$ cat config.mk
export PLATFORM = asap7
export DESIGN_NAME = somador_serial
export DESIGN_NICKNAME = d
export VERILOG_FILES = /design/src/rtl/somador_serial.sv
export SDC_FILE = /design/constraint.sdc
export NUM_CORES = 1
export LEC_CHECK = 0
export BUFFER_PORTS_ARGS = -buffer_cell BUFx2_ASAP7_75t_R
export CAP_MARGIN = 20
export CORE_MARGIN = 1.5
export CORE_UTILIZATION = 55
export CORNER = WC
export CTS_BUF_LIST = BUFx4_ASAP7_75t_R BUFx8_ASAP7_75t_R BUFx16f_ASAP7_75t_R
export DETAILED_ROUTE_END_ITERATION = 10
export GPL_TIMING_DRIVEN = 0
export PLACE_DENSITY = 0.74
export SLEW_MARGIN = 20
export SYNTH_ARGS = -nofsm -noshare
export SYNTH_HDL_FRONTEND = slang
export SYNTH_SLANG_ARGS = --single-unit
$ cat constraint.sdc
# times in ps, capacitances in fF
create_clock -name clk -period 395 [get_ports clk]
set_clock_uncertainty 10 [all_clocks]
set_input_delay 39.5 -clock clk [delete_from_list [all_inputs] [get_ports clk]]
set_output_delay 39.5 -clock clk [all_outputs]
set_load 5 [all_outputs]
$ cat src/rtl/somador_serial.sv
// somador_serial: digit-serial N-bit add/subtract, K bits per cycle through one registered carry
// ports: clk, rst_n (async, active-low); start/sub/A/B/Cin request, sampled when busy == 0;
//        busy, done (one-cycle pulse), S, Cout (1 = no borrow on sub) and ovf (signed overflow)
module somador_serial #(
    parameter int N = 8,
    parameter int K = 1
) (
    input  logic         clk,
    input  logic         rst_n,
    input  logic         start,
    input  logic         sub,
    input  logic [N-1:0] A,
    input  logic [N-1:0] B,
    input  logic         Cin,
    output logic         busy,
    output logic         done,
    output logic [N-1:0] S,
    output logic         Cout,
    output logic         ovf
);
    localparam int D  = N / K;
    localparam int CW = $clog2(D + 1);

    if (N < 2 || K < 1 || K > N || N % K != 0) begin : g_bad_params
        $error("somador_serial: need N >= 2, 1 <= K <= N and N divisible by K");
    end

    typedef enum logic [1:0] {OCIOSO, SOMANDO, PRONTO} state_t;

    state_t         state, state_nx;
    logic [N-1:0]   a_r, b_r, w_r, w_nx;
    logic           c_r, c_msb, accept, last;
    logic [CW-1:0]  cnt;
    logic [K:0]     dsum;

    assign dsum   = (K+1)'(a_r[K-1:0]) + (K+1)'(b_r[K-1:0]) + (K+1)'(c_r);
    // carry into the top bit of the digit recovered from that bit's sum: c = s ^ a ^ b
    assign c_msb  = a_r[K-1] ^ b_r[K-1] ^ dsum[K-1];
    assign w_nx   = (w_r >> K) | (N'(dsum[K-1:0]) << (N - K));
    assign accept = start && state != SOMANDO;
    assign last   = state == SOMANDO && cnt == CW'(D - 1);
    assign busy   = state == SOMANDO;
    assign done   = state == PRONTO;

    always_ff @(posedge clk or negedge rst_n) begin
        if (!rst_n) state <= OCIOSO;
        else        state <= state_nx;
    end

    always_comb begin
        state_nx = state;
        if (state == SOMANDO) state_nx = last ? PRONTO : SOMANDO;
        else                  state_nx = start ? SOMANDO : OCIOSO;
    end

    always_ff @(posedge clk or negedge rst_n) begin
        if (!rst_n) begin
            a_r  <= '0;
            b_r  <= '0;
            w_r  <= '0;
            c_r  <= 1'b0;
            cnt  <= '0;
            S    <= '0;
            Cout <= 1'b0;
            ovf  <= 1'b0;
        end else if (accept) begin
            a_r <= A;
            b_r <= sub ? ~B : B;
            c_r <= sub | Cin;
            cnt <= '0;
            w_r <= '0;
        end else if (state == SOMANDO) begin
            a_r <= a_r >> K;
            b_r <= b_r >> K;
            c_r <= dsum[K];
            cnt <= cnt + 1'b1;
            w_r <= w_nx;
            if (last) begin
                S    <= w_nx;
                Cout <= dsum[K];
                ovf  <= dsum[K] ^ c_msb;
            end
        end
    end
endmodule

# Word level (Yosys, flattened, before mapping)
# Index checks and enable logic that the tools add are counted.
# op_classes
n_addsub,3
n_eq_ne,4
mux,14
bitwise,7
reduce_logical,4
# op_table
op,count
two-way mux 8 bit,7
two-way mux 4 bit,2
NOT 8 bit,1
bitwise OR 7 x 8 -> 8 bit,1
adder 4 x 1 -> 4 bit (second input constant),1
equality test 4 x 3 -> 1 bit (second input constant),1
two-way mux 2 bit,2
two-way mux 1 bit,3
AND reduction 3 bit,1
bitwise XOR 1 bit,3
adder 1 x 1 -> 2 bit,1
adder 2 x 1 -> 2 bit,1
equality test 2 x 1 -> 1 bit (second input constant),1
equality test 2 bit (second input constant),1
logical AND 1 bit,2
inequality test 2 x 1 -> 1 bit (second input constant),1
nonzero test 2 bit,1
NOT 1 bit,1
bitwise OR 1 bit,1
# word_totals
regBits,41
input_bits,21
out_inout_bits,12
elab_cells,41

# Depth between registers and ports, before layout
# Gate-level depths: netlist of the first run.
# logic_depth
ltp_word,5
depth_mapped,5
ltp_nobuf,5

# Worst setup path after synthesis of the first run
# OpenSTA, ideal clock, no wires.
# synth_timing
path_kind,flip-flop to flip-flop
startpoint,register cnt[1]
endpoint,register Cout
setup_time_ps,37.1
t_arrival_ps,302.1
required_ps,347.9
slack_ps,45.7
path_stages_with_launch,5
n_path_buf,1
period_less_slack_ps,349.3
cell_sequence,DFFASRHQNx1 -> OR3x1 -> OR4x1 -> BUFx6f -> AOI21x1
# synth_via
elab_chain_len,3
# synth_rtl
element,line,source
from (decl),33,logic [CW-1:0] cnt;
from (signal assigned),76,cnt <= cnt + 1'b1;
equality test 4 x 3 -> 1 bit,41,assign last = state == SOMANDO && cnt == CW'(D - 1);
logical AND 1 bit,41,
AND reduction 3 bit (no source line),-,
to (signal assigned),80,Cout <= dsum[K];
to (decl),18,"output logic Cout,"
# No other way between the ends.
# A chain may end at the register's enable or synchronous reset.

# Worst setup path after layout of the first run
# layout_timing
startpoint,register cnt[0]
endpoint,register S[4]
# layout_via
elab_chain_len,3
# layout_rtl
element,line,source
equality test 4 x 3 -> 1 bit,41,
logical AND 1 bit,41,
AND reduction 3 bit (no source line),-,
to (signal assigned),79,S <= w_nx;
to (decl),17,"output logic [N-1:0] S,"
# No other way between the ends.

==> results.md, run 1 <==
### Run status
• **status** finished, final reports clean

### STA
• **Setup violations, final** 0
• **unrepaired setup endpoints after global routing** no
• **final hold violations** 0
• **final total negative setup slack** 0 ps
• **final max-slew violation count** 0
• **headroom to the max-slew limit** 0.684
• **pin slew with the least headroom to its limit** 101 ps
• **post-layout worst setup margin** 20.2 ps
• **share of the clock period used by the worst path** 0.949
• **peak clock frequency supported by timing** 2670 MHz
• **Period minus WS final** 375 ps

### Global routing
• **maximum number of pins on one net before global-route repair** 18
• **wire length of the first global-routing pass** 971 um
• **total grt overflow** 0
• **via count of the first global-routing pass** 2,104
• **GRT Overall Usage** 0.0665

### Synthesis
• **synthesized netlist cell count** 208
• **cell types with the largest area share after synthesis** DFFASRHQNx1_ASAP7_75t_R 48%, XNOR2x2_ASAP7_75t_R 4.5%, BUFx2_ASAP7_75t_R 3.9%
• **sequential element share of the synthesized area** 0.475
• **dominant synthesized flop cell** DFFASRHQNx1_ASAP7_75t_R
• **FF+latch count, synth** 40
• **proportion of register bits with asynchronous set or reset after synthesis** 1.00
• **average cell area after synthesis** 0.153 um^2
• **Synth warnings** 1
• **post-synth cell types** 31
• **top cell type's share of synthesized area** 0.475
• **largest area contributor in the synthesized netlist** DFFASRHQNx1_ASAP7_75t_R
• **netlist area before placement** 31.9 um^2

### CTS
• **Max Buffers Root-to-Sink** 2
• **clock latency on the worst-skew pair** 82 ps
• **Sinks on Clock Net** 40
• **clock-pin slew of the registers on the worst-case setup and hold paths** 36 ps
• **total CTS buffers** 5
• **number of H-tree levels** 2
• **Root Buffer** BUFx4_ASAP7_75t_R
• **CTS tree** built

### Floorplan
• **die area** 113 um^2
• **width of the chip** 10.6 um
• **Initial Utilization** 0.579
• **std cell rows** 27
• **Core ar.** 55.1 um^2
• **number of top-level design ports** 33
• **vertical die dimension** 10.6 um

### Power and ir drop
• **part of the total power dissipated in sequential elements** 0.387
• **total net switching power** 0.000206 W
• **Clk network pwr share** 0.102
• **leakage power** 355 nW
• **part of the total power dissipated in combinational logic** 0.511
• **internal cell power** 0.000306 W
• **worst voltage drop across the vdd grid** 0.00315 V
• **Sw Share** 0.402
• **ratio of total power to cell area** 13,100 mW/mm^2

### Setup path
• **CP Launch Type** flip-flop
• **Worst Path Arrival** 418 ps
• **worst setup path category** flip-flop to flip-flop
• **worst-path maximum fanout** 10
• **Required @ worst endpoint** 438 ps
• **kind of capture point of the worst setup path** flip-flop

### Detailed routing
• **detailed-route DRC error count** 0
• **M3 wirelength from detailed routing** 290 um
• **Final Routed Wirelength** 586 um
• **detailed-router iteration count before antenna repair** 2
• **antenna-violating nets left** 0
• **count of routing violations after the opening detailed-route iteration** 47
• **routed wl M4** 48 um
• **wire length on M2** 232 um
• **number of vias in the routed layout** 2,232
• **routed vias/inst** 6.43
• **routed len/inst** 1.69 um

### Place
• **half-perimeter wire length after placement** 432 um
• **DP Worst Slack** 25.9 ps
• **port buffer count** 31
• **routability congestion estimate** 0.533

### Final layout
• **antenna fix cells** 0
• **layout filler cell count** 309
• **Net count, final** 314
• **share of final-layout standard cells stronger than drive strength 1** 0.369
• **Syn-to-layout area delta** 22.3%

### Flow run
• **number of maximum-capacitance constraint violations** 0

### Worst hold path
• **HP Class** primary input to flip-flop

-- flip-flops by register name, indices dropped and copies added, names as in the netlist --
signal	count
w_r	7
Cout	1
b_r	8
a_r	8
state	2
c_r	1
S	8
ovf	1
cnt	4
-- area by class of cell --
class,instances,area [um^2],area share
inverters,29,1.30,0.0332
multi-input cells,118,13.9,0.357
tie cells,40,1.75,0.0448
clock buffers,5,0.510,0.0131
plain buffers,20,1.57,0.0403
flip-flops and latches,40,15.2,0.388
well taps,54,1.57,0.0403
repair buffers,38,3.03,0.0777
clock inverters,3,0.219,0.00560
-- per-layer routing --
metal	track usage	vias to the layer above	share of wire
M1	-	836	-
M2	0.149	1258	0.40
M3	0.132	114	0.49
M4	0.0209	24	0.082
M5	0.0224	0	0.026
M6	0	0	0
M7	0	-	0
-- through the flow --
stage	cells	instance area [um^2]	hold slack [ps]	power, W	utilization
final	347	39.0	5.26	0.000512	0.708
after global routing	347	39.0	2.87	0.000531	0.708
after CTS	347	39.0	3.09	0.000513	0.708
after detailed placement	334	37.9	36.5	0.000457	0.687
after global placement	332	37.5	69.2	0.000454	0.680
after floorplan	247	33.6	1.25	0.000411	-
-- power by group through the flow --
stage | clock network (W) | registers, W | logic [W]
after floorplan | 0 | 0.000195 | 0.000216
after global placement | 0 | 0.000200 | 0.000253
after detailed placement | 0 | 0.000201 | 0.000256
after CTS | 0.0000529 | 0.000198 | 0.000262
after global routing | 0.0000554 | 0.000201 | 0.000275
final | 0.0000524 | 0.000198 | 0.000262
-- kinds of logic after synthesis --
logic type	count (synthesis)	synth area share
compound gates	63	0.244
buf+inv	49	0.0891
simple gates	44	0.133
flops	40	0.475
xor+xnor	10	0.0503
fa+ha+maj	1	0.00640
other cells	1	0.00137
-- cells in the final DEF, fill, tap and decap left out, types with 9 or more instances in the layout --
master | netlist | routed
BUFx2_ASAP7_75t_R | 17 | 52
DFFASRHQNx1_ASAP7_75t_R | 40 | 40
TIEHIx1_ASAP7_75t_R | 1 | 40
INVx1_ASAP7_75t_R | 28 | 28
AND5x1_ASAP7_75t_R | 10 | 10
AOI21x1_ASAP7_75t_R | 10 | 10
OA21x2_ASAP7_75t_R | 9 | 9
XNOR2x2_ASAP7_75t_R | 9 | 9
AO21x1_ASAP7_75t_R | 9 | 9
-- critical path, cell delays in order (launching register included) --
cell and delay, ps:
DFFASRHQNx1_ASAP7_75t_R 128, OR3x1_ASAP7_75t_R 63, OR4x1_ASAP7_75t_R 79, BUFx6f_ASAP7_75t_R 45
AOI21x1_ASAP7_75t_R 20
-- Yosys cell counts (2+ instances only) --
| master | number |
|---|---|
| DFFASRHQNx1_ASAP7_75t_R | 40 |
| INVx1_ASAP7_75t_R | 28 |
| BUFx2_ASAP7_75t_R | 17 |
| AND5x1_ASAP7_75t_R | 10 |
| AOI21x1_ASAP7_75t_R | 10 |
| AO21x1_ASAP7_75t_R | 9 |
| OA21x2_ASAP7_75t_R | 9 |
| XNOR2x2_ASAP7_75t_R | 9 |
| AND2x2_ASAP7_75t_R | 8 |
| NOR2x1_ASAP7_75t_R | 8 |
| OAI21x1_ASAP7_75t_R | 8 |
| AO221x1_ASAP7_75t_R | 7 |
| AO22x1_ASAP7_75t_R | 7 |
| OAI22x1_ASAP7_75t_R | 7 |
| OR2x2_ASAP7_75t_R | 7 |
| NAND2x1_ASAP7_75t_R | 4 |
| AND3x1_ASAP7_75t_R | 2 |
| AO31x2_ASAP7_75t_R | 2 |
| BUFx3_ASAP7_75t_R | 2 |
| OA211x2_ASAP7_75t_R | 2 |
| OR3x1_ASAP7_75t_R | 2 |
-- timing repair --
item,in CTS,in global routing
setup buffers,2,0
hold buffers,3,0
gates resized for setup,3,0
setup endpoints to repair,1,0
endpoints found under the hold margin,24,0
-- worst paths after layout --
kind,start,end,slack (ps),cells after the start
worst max-delay path,cnt[0],S[4],20,4
worst min-delay path,A[4],a_r[4],5,3
worst max register to register,cnt[0],S[4],20,4
worst min register to register,b_r[2],b_r[1],69,1
max in group asynchronous,rst_n,a_r[1],327,4
min in group asynchronous,rst_n,b_r[3],20,4
Note: power is estimated with default switching activity, not from simulation.
==> run 2: changes to the inputs <==
CTS_BUF_LIST = BUFx16f_ASAP7_75t_R   (was BUFx4_ASAP7_75t_R BUFx8_ASAP7_75t_R BUFx16f_ASAP7_75t_R)
MAX_ROUTING_LAYER = M5   (was not set)
==> run 2 against run 1 <==
Effect of this change:
- utilization is 1.6 points higher
- non-clock buffer count is 3 lower
- first-iteration DRC count rose by 43%
- sequential share of layout area fell by 0.84 points
- combinational power decreased by 2%
- power rose by 11%
- critical path depth stayed put
- global-route usage increased by 2.0 points
- cell area up 2.2%
- register-to-register slack better by 6 ps
==> results.md, run 2 (synthesis gave the netlist of run 1 again) <==
### Run status
• **status** finished, final reports clean

### Floorplan
• **width of the chip** 10.6 um
• **vertical die dimension** 10.6 um
• **die area** 113 um^2
• **std cell rows** 27
• **Initial Utilization** 0.579
• **Core ar.** 55.1 um^2
• **number of top-level design ports** 33

### Setup path
• **Required @ worst endpoint** 346 ps
• **maximum cell stage delay along the critical path** 94 ps
• **R2R depth** 4
• **CP Launch Type** flip-flop
• **Worst Path Arrival** 326 ps
• **crit-path leading delay family** buffers and inverters
• **cell repeated most along the worst path** BUFx2_ASAP7_75t_R
• **Critical R2R Launch** cnt[0]
• **end of the worst register-to-register path** Cout
• **worst-path maximum fanout** 10
• **kind of capture point of the worst setup path** output port
• **worst setup path category** flip-flop to output port
• **Buf/Inv on CP** 3
• **worst-path cell with the longest stage delay** DFFASRHQNx1_ASAP7_75t_R
• **reg-to-reg setup timing slack** 26 ps
• **chain of cells forming the critical path** BUFx2 > NAND2x2 > INVx1 > BUFx2

### Final layout
• **post-route standard cell area excluding fillers** 39.9 um^2
• **Largest regs** S (8), a_r (8), b_r (8)
• **Syn-to-layout area delta** 25.0%
• **layout filler cell count** 303
• **most frequent cells in the layout** 50 x BUFx2_ASAP7_75t_R, 40 x DFFASRHQNx1_ASAP7_75t_R, 40 x TIEHIx1_ASAP7_75t_R
• **Net count, final** 311
• **most frequent standard cell in the layout excluding fill and tap cells** BUFx2_ASAP7_75t_R
• **share of final-layout standard cells stronger than drive strength 1** 0.362
• **antenna fix cells** 0

### Power and ir drop
• **ratio of total power to cell area** 14,200 mW/mm^2
• **Sw Share** 0.373
• **leakage power** 378 nW
• **total net switching power** 0.000211 W
• **post-route total power** 0.000566 W
• **part of the total power dissipated in combinational logic** 0.455
• **Clk network pwr share** 0.192
• **part of the total power dissipated in sequential elements** 0.353
• **internal cell power** 0.000355 W
• **worst voltage drop across the vdd grid** 0.00428 V

### Detailed routing
• **count of routing violations after the opening detailed-route iteration** 67
• **routed len/inst** 1.68 um
• **Final Routed Wirelength** 579 um
• **detailed-route DRC error count** 0
• **routed vias/inst** 6.33
• **number of vias in the routed layout** 2,177
• **antenna-violating nets left** 0
• **detailed-router iteration count before antenna repair** 3

### Global routing
• **total grt overflow** 0
• **via count of the first global-routing pass** 2,085
• **maximum number of pins on one net before global-route repair** 18
• **wire length of the first global-routing pass** 966 um
• **GRT Overall Usage** 0.0870

### STA
• **Period minus WS final** 376 ps
• **headroom to the max-slew limit** 0.690
• **share of the clock period used by the worst path** 0.952
• **unrepaired setup endpoints after global routing** no
• **pin slew with the least headroom to its limit** 99.2 ps
• **final hold violations** 0
• **Setup violations, final** 0
• **final total negative setup slack** 0 ps
• **final max-slew violation count** 0
• **peak clock frequency supported by timing** 2660 MHz

### CTS
• **Sinks on Clock Net** 40
• **clock latency on the worst-skew pair** 55 ps
• **Max Buffers Root-to-Sink** 2
• **number of H-tree levels** 2
• **Root Buffer** BUFx16f_ASAP7_75t_R
• **total CTS buffers** 5
• **clock-pin slew of the registers on the worst-case setup and hold paths** 15 ps
• **CTS tree** built

### Flow run
• **number of maximum-capacitance constraint violations** 0

### Place
• **port buffer count** 31
• **area after detailed placement** 37.9 um^2
• **half-perimeter wire length after placement** 432 um
• **routability congestion estimate** 0.571

### Worst hold path
• **HP Class** primary input to asynchronous set/reset pin

==> run 2: cell count changes in the layout (fill, tap and decap cells not counted) <==
cell,delta
BUFx16f_ASAP7_75t_R,+5
BUFx2_ASAP7_75t_R,-2
BUFx3_ASAP7_75t_R,-1
BUFx4_ASAP7_75t_R,-5
==> run 2: worst max-delay path by stage <==
stage / startpoint / endpoint / slack [ps] / cells after the start
floorplan: cnt[1] / Cout / 46 / 4
global placement: cnt[1] / S[4] / 28 / 4
detailed placement: cnt[1] / S[4] / 26 / 4
CTS: state[0] / busy / 14 / 4
global route: state[1] / busy / 7 / 4
finish: state[1] / busy / 19 / 4
==> run 2: repair_timing <==
item,4_1_cts,5_1_grt
hold buffers,2,0
endpoints found under the hold margin,7,0
resized for setup,1,1
setup buffers,0,0
gates cloned,0,0
endpoints found under the setup margin,1,1
==> run 2: per-stage QoR <==
stage | util | worst slack [ps] | cells | hold WS, ps
final | 0.724 | 19.1 | 344 | 30.2
after global placement | 0.680 | 27.9 | 332 | 69.2
after CTS | 0.724 | 14.2 | 344 | 29.0
after global routing | 0.724 | 6.62 | 344 | 31.0
after detailed placement | 0.687 | 25.8 | 334 | 36.5
after floorplan | - | 45.7 | 247 | 1.25
==> run 2: power by group through the flow <==
stage	combinational, W	sequential [W]	clock (W)
global placement	0.000253	0.000200	0
finish	0.000257	0.000200	0.000109
global route	0.000271	0.000203	0.000113
CTS	0.000258	0.000200	0.000110
detailed placement	0.000256	0.000201	0
floorplan	0.000216	0.000195	0
==> run 2: tightest hold or removal path: cells and delay by family <==
family / cells / cell delay, ps
buf+inv: 3 / 91
==> run 2: layer usage <==
metal / up-vias / global-route usage / wire, um
M4: 23 / 0.0206 / 45
M7: - / - / 0
M2: 1213 / 0.149 / 231
M3: 111 / 0.130 / 283
M1: 830 / - / -
M5: 0 / 0.0261 / 19
M6: 0 / - / 0
==> run 2: cell type report <==
class / count / area (um^2) / area share
sequential: 40 / 15.2 / 0.380
multi-input combinational: 118 / 13.9 / 0.349
timing repair buffer: 35 / 2.81 / 0.0705
tie: 40 / 1.75 / 0.0438
clock buffer: 5 / 1.60 / 0.0402
tap: 54 / 1.57 / 0.0395
buffer: 20 / 1.56 / 0.0391
inverter: 29 / 1.30 / 0.0325
clock inverter: 3 / 0.219 / 0.00548
==> run 3: changes to the inputs <==
clock period = 449 ps   (was 395 ps; I/O delays follow)
==> run 3 against run 2 <==
Effect of this change:
- count of clock-buffer cells in the layout did not move
- wire length fell by 0.86%
- clock power fell by 12%
- cell area fell by 0.37%
- die area did not move
- hold slack got worse by 26 ps
- worst setup slack improved by 22 ps
- largest power group unchanged
==> results.md, run 3 (synthesis gave the netlist of run 1 again) <==
### Setup path
• **Critical R2R Launch** state[1]
• **cell repeated most along the worst path** BUFx2_ASAP7_75t_R
• **worst-path cell with the longest stage delay** DFFASRHQNx1_ASAP7_75t_R
• **CP Launch Type** flip-flop
• **reg-to-reg setup timing slack** 79 ps
• **end of the worst register-to-register path** a_r[3]
• **worst-path maximum fanout** 10
• **R2R depth** 4
• **maximum cell stage delay along the critical path** 94 ps
• **Worst Path Arrival** 353 ps
• **chain of cells forming the critical path** BUFx2 > NAND2x1 > INVx1 > BUFx2
• **Required @ worst endpoint** 394 ps
• **worst setup path category** flip-flop to output port
• **kind of capture point of the worst setup path** output port

### Detailed routing
• **count of routing violations after the opening detailed-route iteration** 76
• **number of vias in the routed layout** 2,181
• **antenna-violating nets left** 0
• **routed len/inst** 1.67 um
• **detailed-router iteration count before antenna repair** 4
• **routed vias/inst** 6.36
• **detailed-route DRC error count** 0
• **Final Routed Wirelength** 574 um

### Flow run
• **number of maximum-capacitance constraint violations** 0

### Global routing
• **maximum number of pins on one net before global-route repair** 18
• **fraction of M4 tracks used by global routing** 0.0206
• **GRT Overall Usage** 0.0868
• **most heavily used metal layer in global routing** M2
• **via count of the first global-routing pass** 2,084
• **wire length of the first global-routing pass** 964 um
• **M2 usage in global routing** 0.150
• **M3 Use GR** 0.129
• **total grt overflow** 0

### Run status
• **status** finished, final reports clean

### Floorplan
• **die area** 113 um^2
• **vertical die dimension** 10.6 um
• **width of the chip** 10.6 um
• **std cell rows** 27
• **Initial Utilization** 0.579
• **Core ar.** 55.1 um^2
• **number of top-level design ports** 33

### CTS
• **Max Buffers Root-to-Sink** 2
• **number of gates given a new drive strength after cts** 0
• **clock latency on the worst-skew pair** 55 ps
• **total CTS buffers** 5
• **clock-pin slew of the registers on the worst-case setup and hold paths** 15 ps
• **number of H-tree levels** 2
• **Sinks on Clock Net** 40
• **Root Buffer** BUFx16f_ASAP7_75t_R
• **CTS tree** built

### Power and ir drop
• **Clk network pwr share** 0.193
• **leakage power** 375 nW
• **worst voltage drop across the vdd grid** 0.00376 V
• **part of the total power dissipated in combinational logic** 0.453
• **ratio of total power to cell area** 12,500 mW/mm^2
• **part of the total power dissipated in sequential elements** 0.353
• **Sw Share** 0.373
• **internal cell power** 0.000311 W
• **total net switching power** 0.000185 W

### Final layout
• **share of final-layout standard cells stronger than drive strength 1** 0.356
• **final instance count without filler cells** 343
• **most frequent cells in the layout** 49 x BUFx2_ASAP7_75t_R, 40 x DFFASRHQNx1_ASAP7_75t_R, 40 x TIEHIx1_ASAP7_75t_R
• **area of the multi-input gates** 13.9 um^2
• **Largest regs** S (8), a_r (8), b_r (8)
• **most frequent standard cell in the layout excluding fill and tap cells** BUFx2_ASAP7_75t_R
• **flip-flop and latch area** 15.2 um^2
• **Syn-to-layout area delta** 24.6%
• **Net count, final** 310
• **layout filler cell count** 306
• **antenna fix cells** 0

### STA
• **share of the clock period used by the worst path** 0.908
• **Setup violations, final** 0
• **unrepaired setup endpoints after global routing** no
• **post-layout worst setup margin** 41.5 ps
• **final hold violations** 0
• **headroom to the max-slew limit** 0.683
• **final max-slew violation count** 0
• **final total negative setup slack** 0 ps
• **Period minus WS final** 408 ps
• **pin slew with the least headroom to its limit** 101 ps
• **Min Hold Slack** 4.36 ps
• **peak clock frequency supported by timing** 2450 MHz

### Place
• **routability congestion estimate** 0.571
• **port buffer count** 31
• **DP Worst Slack** 79.8 ps
• **placed insts** 334
• **half-perimeter wire length after placement** 432 um

### Worst hold path
• **HP Class** primary input to asynchronous set/reset pin

[run 3: cell count changes in the layout (fill, tap and decap cells not counted), sizes merged]
cell,previous run,this run
BUF,60,59
[run 3: area by class of cell]
| cell class | instances | area share |
|---|---|---|
| multi-input cells | 118 | 0.349 |
| inverters | 29 | 0.0323 |
| tie cells | 40 | 0.0440 |
| well taps | 54 | 0.0396 |
| flip-flops and latches | 40 | 0.381 |
| repair buffers | 34 | 0.0689 |
| clock buffers | 5 | 0.0403 |
| plain buffers | 20 | 0.0392 |
| clock inverters | 3 | 0.00550 |
[run 3: how the worst max path moves through the flow]
stage,from,end,slack (ps),depth (start not counted)
after floorplan,cnt[1],Cout,100,4
after global placement,cnt[1],S[4],82,4
after detailed placement,cnt[1],S[4],80,4
after CTS,state[1],busy,40,4
after global routing,state[1],busy,29,4
final,state[1],busy,41,4
[run 3: worst max-delay path: cells and delay by family (launching register included)]
kind                   cells  cell delay, ps
buffers and inverters      3             138
AND/OR/NAND/NOR            1              63
flip-flops                 1              94
[run 3: routing by layer]
layer | routed length (um) | vias to the layer above
M1 | - | 828
M2 | 228 | 1204
M3 | 282 | 128
M4 | 45 | 21
M5 | 18 | 0
M6 | 0 | 0
M7 | 0 | -
[run 3: what timing repair did]
action,4_1_cts,5_1_grt
hold endpoints to repair,7,0
setup buffers,0,0
hold buffers,1,0
[run 3: through the flow]
| stage | area (um^2) | utilization | total power (W) |
|---|---|---|---|
| after detailed placement | 37.9 | 0.687 | 0.000402 |
| after global routing | 39.8 | 0.721 | 0.000515 |
| after floorplan | 33.6 | - | 0.000361 |
| after global placement | 37.5 | 0.680 | 0.000399 |
| final | 39.8 | 0.721 | 0.000497 |
| after CTS | 39.8 | 0.721 | 0.000499 |
[run 3: power by group through the flow]
stage	registers (W)	logic [W]	clock network [W]
6_report	0.000176	0.000225	0.0000960
5_1_grt	0.000179	0.000237	0.0000996
4_1_cts	0.000176	0.000226	0.0000968
3_5_place_dp	0.000177	0.000225	0
3_3_place_gp	0.000176	0.000223	0
2_1_floorplan	0.000172	0.000190	0
